<file path="config.mk">
export PLATFORM = ihp-sg13g2
export DESIGN_NAME = dco_code_slewer
export DESIGN_NICKNAME = d
export VERILOG_FILES = /design/src/rtl/dco_code_slewer.sv
export SDC_FILE = /design/constraint.sdc
export NUM_CORES = 1
export LEC_CHECK = 0
export BUFFER_PORTS_ARGS = -buffer_cell sg13g2_buf_2
export CAP_MARGIN = 10
export CORE_ASPECT_RATIO = 1.5
export CORE_MARGIN = 20
export CORE_UTILIZATION = 54
export CTS_CLUSTER_DIAMETER = 40
export CTS_CLUSTER_SIZE = 6
export DETAILED_ROUTE_END_ITERATION = 16
export HOLD_SLACK_MARGIN = 0.03
export PLACE_DENSITY = 0.81
export SYNTH_ARGS = -nofsm -noshare
export SYNTH_HDL_FRONTEND = slang
export SYNTH_SLANG_ARGS = --single-unit
</file>
<file path="constraint.sdc">
create_clock -name clk -period 5.2 [get_ports clk]
set_clock_uncertainty 0.15 [all_clocks]
set_input_delay 1.04 -clock clk [delete_from_list [all_inputs] [get_ports clk]]
set_output_delay 1.04 -clock clk [all_outputs]
set_load 0.01 [all_outputs]
</file>
<file path="src/rtl/dco_code_slewer.sv">
// DCO coarse/fine control front-end: slews a binary coarse code toward a target in
// bounded, settle-spaced steps and drives the thermometer word. Optional fine dither: DCO_DITHER_EN.
module dco_code_slewer #(
  parameter  int CW         = 7,
  parameter  int FW         = 3,
  parameter  int STEP_MAX   = 1,
  parameter  int SETTLE_CYC = 4,
  parameter  int DITHER_DIV = 8,
  localparam int TW         = (2 ** CW) - 1
) (
  input  logic          clk,
  input  logic          reset_,
  input  logic          req,
  input  logic [CW-1:0] code_target,
  input  logic [FW-1:0] fine_target,
`ifdef DCO_DITHER_EN
  input  logic          dither_en,
`endif
  output logic          ack,
  output logic          busy,
  output logic [CW-1:0] cur_code,
  output logic [TW-1:0] coarse_therm,
  output logic [FW-1:0] fine_bin
);

  localparam int CNTW       = (SETTLE_CYC > 1) ? $clog2(SETTLE_CYC) : 1;
  localparam int STEP_CLAMP = (STEP_MAX > TW) ? TW : STEP_MAX;

  localparam logic [CNTW-1:0] CNT_LOAD = CNTW'(SETTLE_CYC - 1);
  localparam logic [CW-1:0]   STEP_L   = CW'(STEP_CLAMP);

  typedef enum logic [1:0] {
    ST_IDLE = 2'd0,
    ST_SLEW = 2'd1,
    ST_WAIT = 2'd2
  } state_t;

  state_t          state_q, state_d;
  logic [CNTW-1:0] cnt_q, cnt_d;
  logic [CW-1:0]   cur_q, cur_d;
  logic [CW-1:0]   tgt_q, tgt_d;
  logic [FW-1:0]   ftgt_q, ftgt_d;
  logic [TW-1:0]   therm_q, therm_d;
  logic [FW-1:0]   fine_q, fine_d;
  logic            ack_q, ack_d;
  logic            busy_q, busy_d;

  function automatic logic [TW-1:0] therm_of(input logic [CW-1:0] code);
    logic [TW-1:0] t;
    t = '0;
    for (int i = 0; i < TW; i++) begin
      t[i] = (i < int'(code));
    end
    return t;
  endfunction

  // Clipped step: never moves further than the remaining distance.
  function automatic logic [CW-1:0] step_toward(input logic [CW-1:0] cur,
                                                input logic [CW-1:0] tgt);
    logic [CW-1:0] res;
    if (tgt > cur) begin
      if ((tgt - cur) > STEP_L) begin
        res = cur + STEP_L;
      end else begin
        res = tgt;
      end
    end else begin
      if ((cur - tgt) > STEP_L) begin
        res = cur - STEP_L;
      end else begin
        res = tgt;
      end
    end
    return res;
  endfunction

`ifdef DCO_DITHER_EN
  localparam int DW = (DITHER_DIV > 1) ? $clog2(DITHER_DIV) : 1;
  localparam logic [DW-1:0] DITH_LAST = DW'(DITHER_DIV - 1);

  logic [DW-1:0] dith_cnt_q, dith_cnt_d;
  logic          dith_ph_q, dith_ph_d;
  logic [FW-1:0] fbase_q, fbase_d;

  function automatic logic [FW-1:0] fine_bump(input logic [FW-1:0] f);
    logic [FW-1:0] r;
    if (f == {FW{1'b1}}) begin
      r = f;
    end else begin
      r = f + FW'(1);
    end
    return r;
  endfunction
`endif

  // Next-state and next-output computation for the slew controller.
  always_comb begin
    state_d = state_q;
    cnt_d   = cnt_q;
    cur_d   = cur_q;
    tgt_d   = tgt_q;
    ftgt_d  = ftgt_q;
    ack_d   = 1'b0;
    busy_d  = busy_q;
`ifdef DCO_DITHER_EN
    fbase_d = fbase_q;
`else
    fine_d  = fine_q;
`endif
    case (state_q)
      ST_IDLE: begin
        if (req) begin
          tgt_d   = code_target;
          ftgt_d  = fine_target;
          busy_d  = 1'b1;
          state_d = ST_SLEW;
        end else begin
          state_d = ST_IDLE;
        end
      end
      ST_SLEW: begin
        if (cur_q == tgt_q) begin
`ifdef DCO_DITHER_EN
          fbase_d = ftgt_q;
`else
          fine_d  = ftgt_q;
`endif
          ack_d   = 1'b1;
          busy_d  = 1'b0;
          state_d = ST_IDLE;
        end else begin
          cur_d   = step_toward(cur_q, tgt_q);
          cnt_d   = CNT_LOAD;
          state_d = ST_WAIT;
        end
      end
      ST_WAIT: begin
        if (cnt_q == '0) begin
          state_d = ST_SLEW;
        end else begin
          cnt_d = cnt_q - CNTW'(1);
        end
      end
      default: begin
        busy_d  = 1'b0;
        state_d = ST_IDLE;
      end
    endcase
    therm_d = therm_of(cur_d);
  end

`ifdef DCO_DITHER_EN
  // Dither phase only runs while parked in IDLE; it is based on the last applied fine code.
  always_comb begin
    dith_cnt_d = dith_cnt_q;
    dith_ph_d  = dith_ph_q;
    if ((state_d != ST_IDLE) || (state_q != ST_IDLE) || !dither_en) begin
      dith_cnt_d = '0;
      dith_ph_d  = 1'b0;
    end else if (dith_cnt_q == DITH_LAST) begin
      dith_cnt_d = '0;
      dith_ph_d  = ~dith_ph_q;
    end else begin
      dith_cnt_d = dith_cnt_q + DW'(1);
    end
    if (dith_ph_d) begin
      fine_d = fine_bump(fbase_d);
    end else begin
      fine_d = fbase_d;
    end
  end
`endif

  // State and output registers.
  always_ff @(posedge clk or posedge reset_) begin
    if (reset_) begin
      state_q    <= ST_IDLE;
      cnt_q      <= '0;
      cur_q      <= '0;
      tgt_q      <= '0;
      ftgt_q     <= '0;
      therm_q    <= '0;
      fine_q     <= '0;
      ack_q      <= 1'b0;
      busy_q     <= 1'b0;
`ifdef DCO_DITHER_EN
      dith_cnt_q <= '0;
      dith_ph_q  <= 1'b0;
      fbase_q    <= '0;
`endif
    end else begin
      state_q    <= state_d;
      cnt_q      <= cnt_d;
      cur_q      <= cur_d;
      tgt_q      <= tgt_d;
      ftgt_q     <= ftgt_d;
      therm_q    <= therm_d;
      fine_q     <= fine_d;
      ack_q      <= ack_d;
      busy_q     <= busy_d;
`ifdef DCO_DITHER_EN
      dith_cnt_q <= dith_cnt_d;
      dith_ph_q  <= dith_ph_d;
      fbase_q    <= fbase_d;
`endif
    end
  end

  assign ack          = ack_q;
  assign busy         = busy_q;
  assign cur_code     = cur_q;
  assign coarse_therm = therm_q;
  assign fine_bin     = fine_q;

endmodule

</file>
==> results.md, run 1 <==
- Post-synth top area share: 63.01%
- DP Area: 13120 sq um
- Pins Over Slew Limit: 0
- Slew @ Worst Pin: 621.3 ps
- Commonest non-fill, non-tap cell in the layout: dfrbpq_1
- HP Class: flip-flop to flip-flop
- Core ar.: 21400 sq um
- I/O pin count: 152
- Sequential area share after synthesis: 63.01%
- Critical path fanouts, max: 8
- Hpwl dp: 20.51 mm
- Required time of the worst setup path: 5290 ps
- CTS buffer count: 49
- Clk sinks: 152
- RSZ-0062 raised after global routing: false
- Final Cycle Share: 68.04%
- Largest net degree at the start of global routing: 17
- Critical path endpoint: coarse_therm[2]
- Die area: 35560 sq um
- Gr ovfl total: 0
- Minimum clock period: 3538 ps
- Syn Area/Cell: 19.60 sq um
- CP arrival: 3620 ps
- Post-synthesis cell area: 11820 sq um
- ANT cells: 0
- WS Path Type: flip-flop to flip-flop
- Yosys cell types: 34
- DR vias: 5937
- CP Launch Type: flip-flop
- Drt first pass iters: 5
- Tap cell count: 0
- Worst setup path startpoint: cur_code[2]
- Status: finished, violations left
- Die width: 160.8 um
- # H-tree levels: 5
- Max-slew headroom: 75.22%
- Placer Congestion: 0.6082
- Synth Flop Type: dfrbpq_1
- Nets@finish: 840
- Peak Freq: 0.2826 GHz
- Initial Utilization: 55.21%
- Cells after Synth: 603
- Post-CTS Hold Buffers: 0
- Commonest cells after routing, fill and taps aside: dfrbpq_1 (152), buf_2 (151), buf_1 (70)
- Initial antenna violation count: 0
- Fin cells: 833
- Worst r2r dst: coarse_therm[2]
- Global-route usage over all layers: 11.43%
- Synth Register Bits: 152
- Design Area, Final: 14670 sq um
- RR Startpoint: cur_code[2]
- Post-DR vias/cell: 7.127
- WHS Path Cells: 2
- Share of layout cells above drive strength 1: 26.77%
- Iteration-0 DRC Markers: 573
- Final setup TNS: 0 ps
- R2R cell count: 13
- Clock buffer depth: 3
- Reg-to-reg setup timing slack: 1660 ps
- Top cells by area, synth: dfrbpq_1 (63%), a21oi_1 (5.0%), o21ai_1 (4.8%)
- Setup Fix Bufs, Post-CTS: 0
- PwrDens: 199.8 nW/um^2
- Root Buffer: buf_8
- First-pass GRT wire length: 44.93 mm
- Port Buf Inserts: 151
- Reg clk slew, reported paths: 30 ps
- Die height: 221.2 um
- Peak VDD IR: 3017 uV
- Max Cap Viol: 0
- Row Count: 47
- Hold Fails Final Rpt: 0
- Post-route ant nets: 0
- Drt drc: 0
- Placed Cells: 776
- Syn nets: 616
- Routed wire per std cell: 36.45 um
- Util after Layout: 68.53%
- DRT Wirelength: 30.37 mm
- Max-fanout violation count: 1
- Post-synth top area cell: dfrbpq_1
- Failing checks: max-fanout violations
- Latest clock arrival within the worst-skew pair: 380 ps
- Number of global-route vias before repair: 5617
- Area Growth Syn to Fin: 24.12%
- Setup Viol. Count Final: 0
- Yosys warning count: 1
- CTS resizes: 0
- Leakage: 0.5534 uW
- Crit path capture type: flip-flop
- CTS tree: built
[synth_stat cells, types with 4 or more instances]
cell / number
dfrbpq_1: 152
a21oi_1: 65
o21ai_1: 63
nor2_1: 52
nand2_1: 40
inv_1: 21
nor3_1: 21
a221oi_1: 17
buf_2: 16
buf_4: 16
nand3_1: 14
nand2b_1: 13
mux2_1: 12
buf_1: 11
and2_1: 8
nand2_2: 8
nor2b_1: 8
nor4_1: 8
a21o_1: 6
or2_1: 6
xnor2_1: 6
buf_8: 5
nand4_1: 5
nor2_2: 5
xor2_1: 5
inv_2: 4
[critical path, stage by stage (launching register included)]
cell and delay [ps]:
dfrbpq_1 210, buf_1 130, nor2b_1 190, nor2_1 90, a221oi_1 290, a221oi_1 320
a21o_1 230, a221oi_1 420, inv_1 300, nor3_1 390, buf_1 260, buf_1 210
nand2_1 100, nand2b_1 110
[cell families after synthesis]
| family | synth area share, % |
|---|---|
| buf+inv | 6.264 |
| simple gates | 14.69 |
| mux | 1.842 |
| compound gates | 12.84 |
| xor+xnor | 1.351 |
| flops | 63.01 |
[flip-flops by register name (all words and copies together), names as in the netlist]
register / flops
cnt_q: 2
fine_bin: 3
ack: 1
state_q: 2
tgt_q: 7
ftgt_q: 3
coarse_therm: 127
cur_code: 6
busy: 1
[metrics by stage]
step                      hold WS [ps]  power (uW)  setup WS, ps
final                            162.5        2931          1662
after global routing             179.5        2987          1394
after CTS                        167.1        2929          1815
after detailed placement         152.8        1598          1960
after global placement           142.7        1597          2152
after floorplan                  144.5        1597          1213
[how the worst min path moves through the flow]
stage	startpoint	to	slack [ps]
global placement	busy	busy	140
floorplan	cnt_q[1]	cnt_q[1]	140
finish	busy	busy	160
detailed placement	busy	busy	150
CTS	busy	busy	170
global route	ftgt_q[0]	ftgt_q[0]	180
[report_power, final]
group          switching (uW)  total, uW  internal [uW]
sequential                  0       1560           1560
combinational            17.4       22.4           4.96
clock                     427       1340            917
total                     444       2930           2490
[cell type report]
type	instances	area (sq um)
fillers	863	6737
clock buffers	49	1504
inverters	27	165.1
flip-flops and latches	152	7446
repair buffers	221	1878
multi-input cells	376	3631
clock inverters	8	43.55
[routing by layer]
metal / up-vias / global-route usage (%) / wire length (um)
Metal4: 5 / 1.058 / 2503
Metal3: 417 / 15.25 / 12230
Metal2: 2875 / 31.67 / 15610
Metal1: 2640 / - / -
Metal5: - / 0 / 17
Power figures use the tool's default switching activity.
==> run 2, diff against run 1 <==
--- a/config.mk
+++ b/config.mk
@@ -9,12 +9,12 @@
 export CAP_MARGIN = 10
 export CORE_ASPECT_RATIO = 1.5
 export CORE_MARGIN = 20
-export CORE_UTILIZATION = 54
+export CORE_UTILIZATION = 49
 export CTS_CLUSTER_DIAMETER = 40
 export CTS_CLUSTER_SIZE = 6
 export DETAILED_ROUTE_END_ITERATION = 16
 export HOLD_SLACK_MARGIN = 0.03
-export PLACE_DENSITY = 0.81
+export PLACE_DENSITY = 0.78
 export SYNTH_ARGS = -nofsm -noshare
 export SYNTH_HDL_FRONTEND = slang
 export SYNTH_SLANG_ARGS = --single-unit
==> constraint.sdc (replaced) <==
create_clock -name clk -period 2.8 [get_ports clk]
set_clock_uncertainty 0.15 [all_clocks]
set_input_delay 0.56 -clock clk [delete_from_list [all_inputs] [get_ports clk]]
set_output_delay 0.56 -clock clk [all_outputs]
set_load 0.01 [all_outputs]
==> results.md, run 2 (synthesis gave the netlist of run 1 again) <==
- Final Cycle Share: 95.38% (was 68.04%)
- Gr ovfl total: 0 (unchanged)
- Die width: 166.8 um (was 160.8 um)
- PwrDens: 365.1 nW/um^2 (was 199.8 nW/um^2)
- Row Count: 49 (was 47)
- Drt drc: 0 (unchanged)
- Clk pwr share: 45.8% (was 45.9%)
- Status: finished, violations left (unchanged)
- Switch share: 15.03% (was 15.17%)
- Initial antenna violation count: 0 (unchanged)
- Core ar.: 23380 sq um (was 21400 sq um)
- Die height: 230.2 um (was 221.2 um)
- Iteration-0 DRC Markers: 610 (was 573)
- Setup Slack @ Placement: 95.78 ps (was 1960 ps)
- Port Buf Inserts: 151 (unchanged)
- Placed Cells: 788 (was 776)
- Post-DR vias/cell: 7.035 (was 7.127)
- Critical path fanouts, max: 8 (unchanged)
- Failing checks: max-fanout violations (unchanged)
- Peak Freq: 0.3744 GHz (was 0.2826 GHz)
- WS Path Type: flip-flop to flip-flop (unchanged)
- Drt first pass iters: 5 (unchanged)
- First-pass GRT wire length: 45.68 mm (was 44.93 mm)
- Required time of the worst setup path: 2870 ps (was 5290 ps)
- Net Switching: 816.3 uW (was 444.5 uW)
- Max-fanout violation count: 1 (unchanged)
- Root Buffer: buf_8 (unchanged)
- CP cell instances: buf_1 -> inv_2 -> nor2_2 -> a221oi_1 -> a221oi_1 -> buf_2 -> a21oi_1 -> o21ai_1 -> and2_1 -> inv_4 -> buf_1 -> nand2_2 -> inv_2 -> nand2_2 -> buf_2 -> a21oi_1 (was buf_1 -> nor2b_1 -> nor2_1 -> a221oi_1 -> a221oi_1 -> a21o_1 -> a221oi_1 -> inv_1 -> nor3_1 -> buf_1 -> buf_1 -> nand2_1 -> nand2b_1)
- WP buf/inv: 7 (was 4)
- Setup Viol. Count Final: 0 (unchanged)
- Clk sinks: 152 (unchanged)
- Commonest cells after routing, fill and taps aside: buf_2 (155), dfrbpq_1 (152), buf_1 (87) (was dfrbpq_1 (152), buf_2 (151), buf_1 (70))
- Max-slew headroom: 85.55% (was 75.22%)
- Latest clock arrival within the worst-skew pair: 370 ps (was 380 ps)
- Global-route usage over all layers: 10.93% (was 11.43%)
- Hold Fails Final Rpt: 0 (unchanged)
- Routed Metal4 length: 2.958 mm (was 2.503 mm)
- Max Cap Viol: 0 (unchanged)
- ANT cells: 0 (unchanged)
- Hpwl dp: 21.28 mm (was 20.51 mm)
- WHS: 146.5 ps (was 162.5 ps)
- Nets@finish: 862 (was 840)
- Minimum clock period: 2671 ps (was 3538 ps)
- Largest net degree at the start of global routing: 17 (unchanged)
- CP Launch Type: flip-flop (unchanged)
- Final setup TNS: 0 ps (unchanged)
- Crit path capture type: flip-flop (unchanged)
- Post-CTS Hold Buffers: 0 (unchanged)
- CP arrival: 2740 ps (was 3620 ps)
- Area Growth Syn to Fin: 25.92% (was 24.12%)
- Peak VDD IR: 5092 uV (was 3017 uV)
- DP Area: 13220 sq um (was 13120 sq um)
- I/O pin count: 152 (unchanged)
- Design Area, Final: 14880 sq um (was 14670 sq um)
- Reg clk slew, reported paths: 30 ps (about the same)
- Setup ws final: 129.2 ps (was 1662 ps)
- Pins Over Slew Limit: 0 (unchanged)
- Top delay family on crit path: compound AO/OA/AOI/OAI gates (unchanged)
- Reg power frac: 53.5% (was 53.4%)
- CTS buffer count: 49 (unchanged)
- Tap cell count: 0 (unchanged)
- Share of layout cells above drive strength 1: 27.37% (was 26.77%)
- # H-tree levels: 5 (unchanged)
- WL Metal2: 16.01 mm (was 15.61 mm)
- Slew @ Worst Pin: 362.4 ps (was 621.3 ps)
- Commonest non-fill, non-tap cell in the layout: buf_2 (was dfrbpq_1)
- Post-route ant nets: 0 (unchanged)
- Placer Congestion: 0.6362 (was 0.6082)
- Metal3 WL post-DR: 12.53 mm (was 12.23 mm)
- DR vias: 6015 (was 5937)
- CP peak stage delay: 270 ps (was 420 ps)
- HP Class: flip-flop to flip-flop (unchanged)
- P_int: 4616 uW (was 2486 uW)
- Fill cell count: 1010 (was 863)
- Leakage: 0.6661 uW (was 0.5534 uW)
- Die area: 38400 sq um (was 35560 sq um)
- Number of global-route vias before repair: 5610 (was 5617)
- Routed wire per std cell: 36.87 um (was 36.45 um)
- Initial Utilization: 50.54% (was 55.21%)
- Logic gate share of total power: 0.8% (about the same)
- DRT Wirelength: 31.53 mm (was 30.37 mm)
- Max stage delay cell, worst path: a221oi_1 (unchanged)
- Largest register FFs: 127 (unchanged)
- Fin cells: 855 (was 833)
- CTS tree: built (unchanged)
- Clock buffer depth: 3 (unchanged)
==> run 2: power by group through the flow <==
stage / registers [uW] / clock network (uW) / logic, uW
floorplan: 2930 / 0 / 20.1
global placement: 2930 / 0 / 38.9
detailed placement: 2930 / 0 / 40.5
CTS: 2900 / 2480 / 41.4
global route: 2900 / 2580 / 44.8
finish: 2900 / 2490 / 41.5
==> run 2: final cells by class <==
cell class              instances  area [sq um]  area share [%]
repair buffers                243          2052           13.79
multi-input cells             376          3667           24.64
clock inverters                 8         43.55          0.2926
inverters                      27         166.9           1.122
clock buffers                  49          1504           10.11
flip-flops and latches        152          7446           50.04
==> run 2: tightest hold or removal path: stages (launching register included) <==
cell      delay [ps]
dfrbpq_1         180
nand2_1           40
o21ai_1           40
==> run 2: stage by stage <==
stage                     utilization, %  total power [uW]
after detailed placement           56.52              2969
after global routing               63.64              5529
after CTS                          63.14              5429
after floorplan                        -              2954
final                              63.64              5433
after global placement             56.52              2967
==> run 2: metal layers <==
metal	track usage, %	part of all wire [%]	vias up
Metal5	0	0.089	-
Metal4	1.334	9.4	4
Metal3	14.48	40	451
Metal2	30.13	51	2869
Metal1	-	-	2691
==> run 2: worst paths after layout <==
check                                         end  slack (ps)  depth (start not counted)         from
worst max-delay path            coarse_therm[112]         130                         16  cur_code[2]
worst min-delay path                         busy         150                          2         busy
worst max register to register  coarse_therm[112]         130                         16  cur_code[2]
worst min register to register               busy         150                          2         busy
max in group asynchronous        coarse_therm[41]        1310                          5       reset_
min in group asynchronous        coarse_therm[98]         320                          2       reset_
==> run 2: repair_timing <==
item,4_1_cts,5_1_grt
setup endpoints to repair,0,96
setup buffers,0,10
gates resized for setup,0,7
==> run 3, diff against run 2 <==
--- a/config.mk
+++ b/config.mk
@@ -7,7 +7,7 @@
 export LEC_CHECK = 0
 export BUFFER_PORTS_ARGS = -buffer_cell sg13g2_buf_2
 export CAP_MARGIN = 10
-export CORE_ASPECT_RATIO = 1.5
+export CORE_ASPECT_RATIO = 1.75
 export CORE_MARGIN = 20
 export CORE_UTILIZATION = 49
 export CTS_CLUSTER_DIAMETER = 40
==> results.md, run 3 (synthesis gave the netlist of run 1 again) <==
- Area Growth Syn to Fin: 25.44% (was 25.92%)
- Max stage delay cell, worst path: dfrbpq_1 (was a221oi_1)
- Hold Crit Start: busy (unchanged)
- Drt drc: 0 (unchanged)
- Max-slew headroom: 82.02% (was 85.55%)
- Clock buffer depth: 3 (unchanged)
- Tap cell count: 0 (unchanged)
- Nets@finish: 856 (was 862)
- Pins Over Slew Limit: 0 (unchanged)
- Final Cycle Share: 94.33% (was 95.38%)
- Port Buf Inserts: 151 (unchanged)
- Hold Fails Final Rpt: 0 (unchanged)
- Die width: 157.4 um (was 166.8 um)
- Net Switching: 799.0 uW (was 816.3 uW)
- Placed Cells: 789 (was 788)
- Root Buffer: buf_8 (unchanged)
- Peak VDD IR: 5066 uV (was 5092 uV)
- WHS: 159.0 ps (was 146.5 ps)
- Slew @ Worst Pin: 450.9 ps (was 362.4 ps)
- Design Area, Final: 14820 sq um (was 14880 sq um)
- Share of layout cells above drive strength 1: 27.21% (was 27.37%)
- Commonest cells after routing, fill and taps aside: buf_2 (155), dfrbpq_1 (152), buf_1 (80) (was buf_2 (155), dfrbpq_1 (152), buf_1 (87))
- Status: finished, violations left (unchanged)
- Hpwl dp: 21.14 mm (was 21.28 mm)
- Fill cell count: 1078 (was 1010)
- Setup Viol. Count Final: 0 (unchanged)
- Reg-to-reg setup timing slack: 160 ps (was 130 ps)
- Largest register FFs: 127 (unchanged)
- Commonest non-fill, non-tap cell in the layout: buf_2 (unchanged)
- RSZ-0062 raised after global routing: false
- Clk pwr share: 45.6% (was 45.8%)
- Final Power: 5415 uW (was 5433 uW)
- WP buf/inv: 3 (was 7)
- Post-route ant nets: 0 (unchanged)
- WL Metal2: 15.69 mm (was 16.01 mm)
- Switch share: 14.76% (was 15.03%)
- HP Class: flip-flop to flip-flop (unchanged)
- # H-tree levels: 5 (unchanged)
- Final setup TNS: 0 ps (unchanged)
- Gr ovfl total: 0 (unchanged)
- RR Startpoint: cur_code[3] (was cur_code[2])
- Largest net degree at the start of global routing: 17 (unchanged)
- Peak Freq: 0.3786 GHz (was 0.3744 GHz)
- Drt first pass iters: 5 (unchanged)
- Fin cells: 849 (was 855)
- First-pass GRT wire length: 42.29 mm (was 45.68 mm)
- DRT Wirelength: 28.82 mm (was 31.53 mm)
- Iteration-0 DRC Markers: 456 (was 610)
- Row Count: 53 (was 49)
- CP Launch Type: flip-flop (unchanged)
- CTS tree: built (unchanged)
- R2R cell count: 12 (was 16)
- Required time of the worst setup path: 2880 ps (was 2870 ps)
- CP peak stage delay: 300 ps (was 270 ps)
- Die area: 38630 sq um (was 38400 sq um)
- Post-CTS Hold Buffers: 0 (unchanged)
- CP cell instances: inv_1 -> nor2_1 -> nor4_1 -> a221oi_1 -> nand4_1 -> or2_1 -> a221oi_1 -> nor2_1 -> buf_1 -> nor3_1 -> buf_1 -> o21ai_1 (was buf_1 -> inv_2 -> nor2_2 -> a221oi_1 -> a221oi_1 -> buf_2 -> a21oi_1 -> o21ai_1 -> and2_1 -> inv_4 -> buf_1 -> nand2_2 -> inv_2 -> nand2_2 -> buf_2 -> a21oi_1)
- Leakage: 0.6631 uW (was 0.6661 uW)
- Crit path capture type: flip-flop (unchanged)
- Max Cap Viol: 0 (unchanged)
- Failing checks: max-fanout violations (unchanged)
- CTS buffer count: 49 (unchanged)
- P_int: 4615 uW (was 4616 uW)
- ANT cells: 0 (unchanged)
- Top delay family on crit path: simple AND/OR/NAND/NOR gates (was compound AO/OA/AOI/OAI gates)
- Max-fanout violation count: 1 (unchanged)
- Reg power frac: 53.6% (was 53.5%)
- Reg clk slew, reported paths: 30 ps (about the same)
- Metal3 WL post-DR: 11.32 mm (was 12.53 mm)
- CP arrival: 2720 ps (was 2740 ps)
- PwrDens: 365.3 nW/um^2 (was 365.1 nW/um^2)
- I/O pin count: 152 (unchanged)
- Initial antenna violation count: 0 (unchanged)
- Routed wire per std cell: 33.95 um (was 36.87 um)
- Critical path fanouts, max: 8 (unchanged)
- Logic gate share of total power: 0.8% (about the same)
- WHS Path Cells: 2 (unchanged)
- Initial Utilization: 50.36% (was 50.54%)
- Core ar.: 23460 sq um (was 23380 sq um)
- Die height: 245.4 um (was 230.2 um)
- Routed Metal4 length: 1.802 mm (was 2.958 mm)
- WS Path Type: flip-flop to flip-flop (unchanged)
- Clk sinks: 152 (unchanged)
- Latest clock arrival within the worst-skew pair: 370 ps (about the same)
- DR vias: 5809 (was 6015)
- Placer Congestion: 0.5011 (was 0.6362)
- DP Area: 13250 sq um (was 13220 sq um)
- Minimum clock period: 2641 ps (was 2671 ps)
- Worst r2r dst: coarse_therm[104] (was coarse_therm[112])
- Post-DR vias/cell: 6.842 (was 7.035)
- Number of global-route vias before repair: 5464 (was 5610)
- Global-route usage over all layers: 9.872% (was 10.93%)
- Critical path depth: 12 (was 16)
- Hold EP: busy (unchanged)
run 3: changes by cell type in the layout (fill, tap and decap cells not counted), sizes merged:
cell | previous run | this run
buf | 292 | 286
run 3: area by class of cell:
cell class                 instances  area, sq um  share of cell area (%)
clock buffer                      49         1504                   10.15
clock inverter                     8        43.55                  0.2938
inverter                          27        166.9                   1.126
multi-input combinational        376         3638                   24.54
sequential                       152         7446                   50.23
timing repair buffer             237         2025                   13.66
run 3: what timing repair did:
item                       4_1_cts  5_1_grt
gates resized for setup          0        1
hold endpoints to repair         0        0
setup endpoints to repair        0       11
setup buffers                    0        3
run 3: routing by layer:
layer / up-vias / GRT usage (%) / part of all wire (%)
Metal2: 2796 / 27.38 / 54
Metal5: - / 0 / 0.035
Metal3: 333 / 13.18 / 39
Metal4: 3 / 0.3203 / 6.3
Metal1: 2677 / - / -
run 3: worst max-delay path by stage:
| stage | end | startpoint |
|---|---|---|
| 3_5_place_dp | coarse_therm[112] | cur_code[5] |
| 5_1_grt | coarse_therm[118] | tgt_q[1] |
| 6_report | coarse_therm[104] | cur_code[3] |
| 3_3_place_gp | coarse_therm[32] | cur_code[5] |
| 4_1_cts | coarse_therm[104] | cur_code[5] |
| 2_1_floorplan | ack | reset_ |
run 3: power groups by stage:
stage	Sequential [uW]	Clock [uW]	Combinational, uW
2_1_floorplan	2930	0	20.1
3_3_place_gp	2930	0	38.4
6_report	2900	2470	41.3
5_1_grt	2900	2580	45.0
4_1_cts	2900	2480	41.3
3_5_place_dp	2930	0	40.8
run 3: worst register-to-register path, stage by stage, from the launching register on:
cell	delay, ps
dfrbpq_1	300
inv_1	170
nor2_1	250
nor4_1	110
a221oi_1	120
nand4_1	190
or2_1	140
a221oi_1	220
nor2_1	190
buf_1	140
nor3_1	160
buf_1	220
o21ai_1	140
run 3: through the flow:
step / utilization, % / worst slack [ps]
after floorplan: - / 561.2
after global placement: 56.45 / 227.2
after detailed placement: 56.45 / 201.4
after CTS: 63.05 / 182.3
after global routing: 63.18 / 6.678
final: 63.18 / 158.7
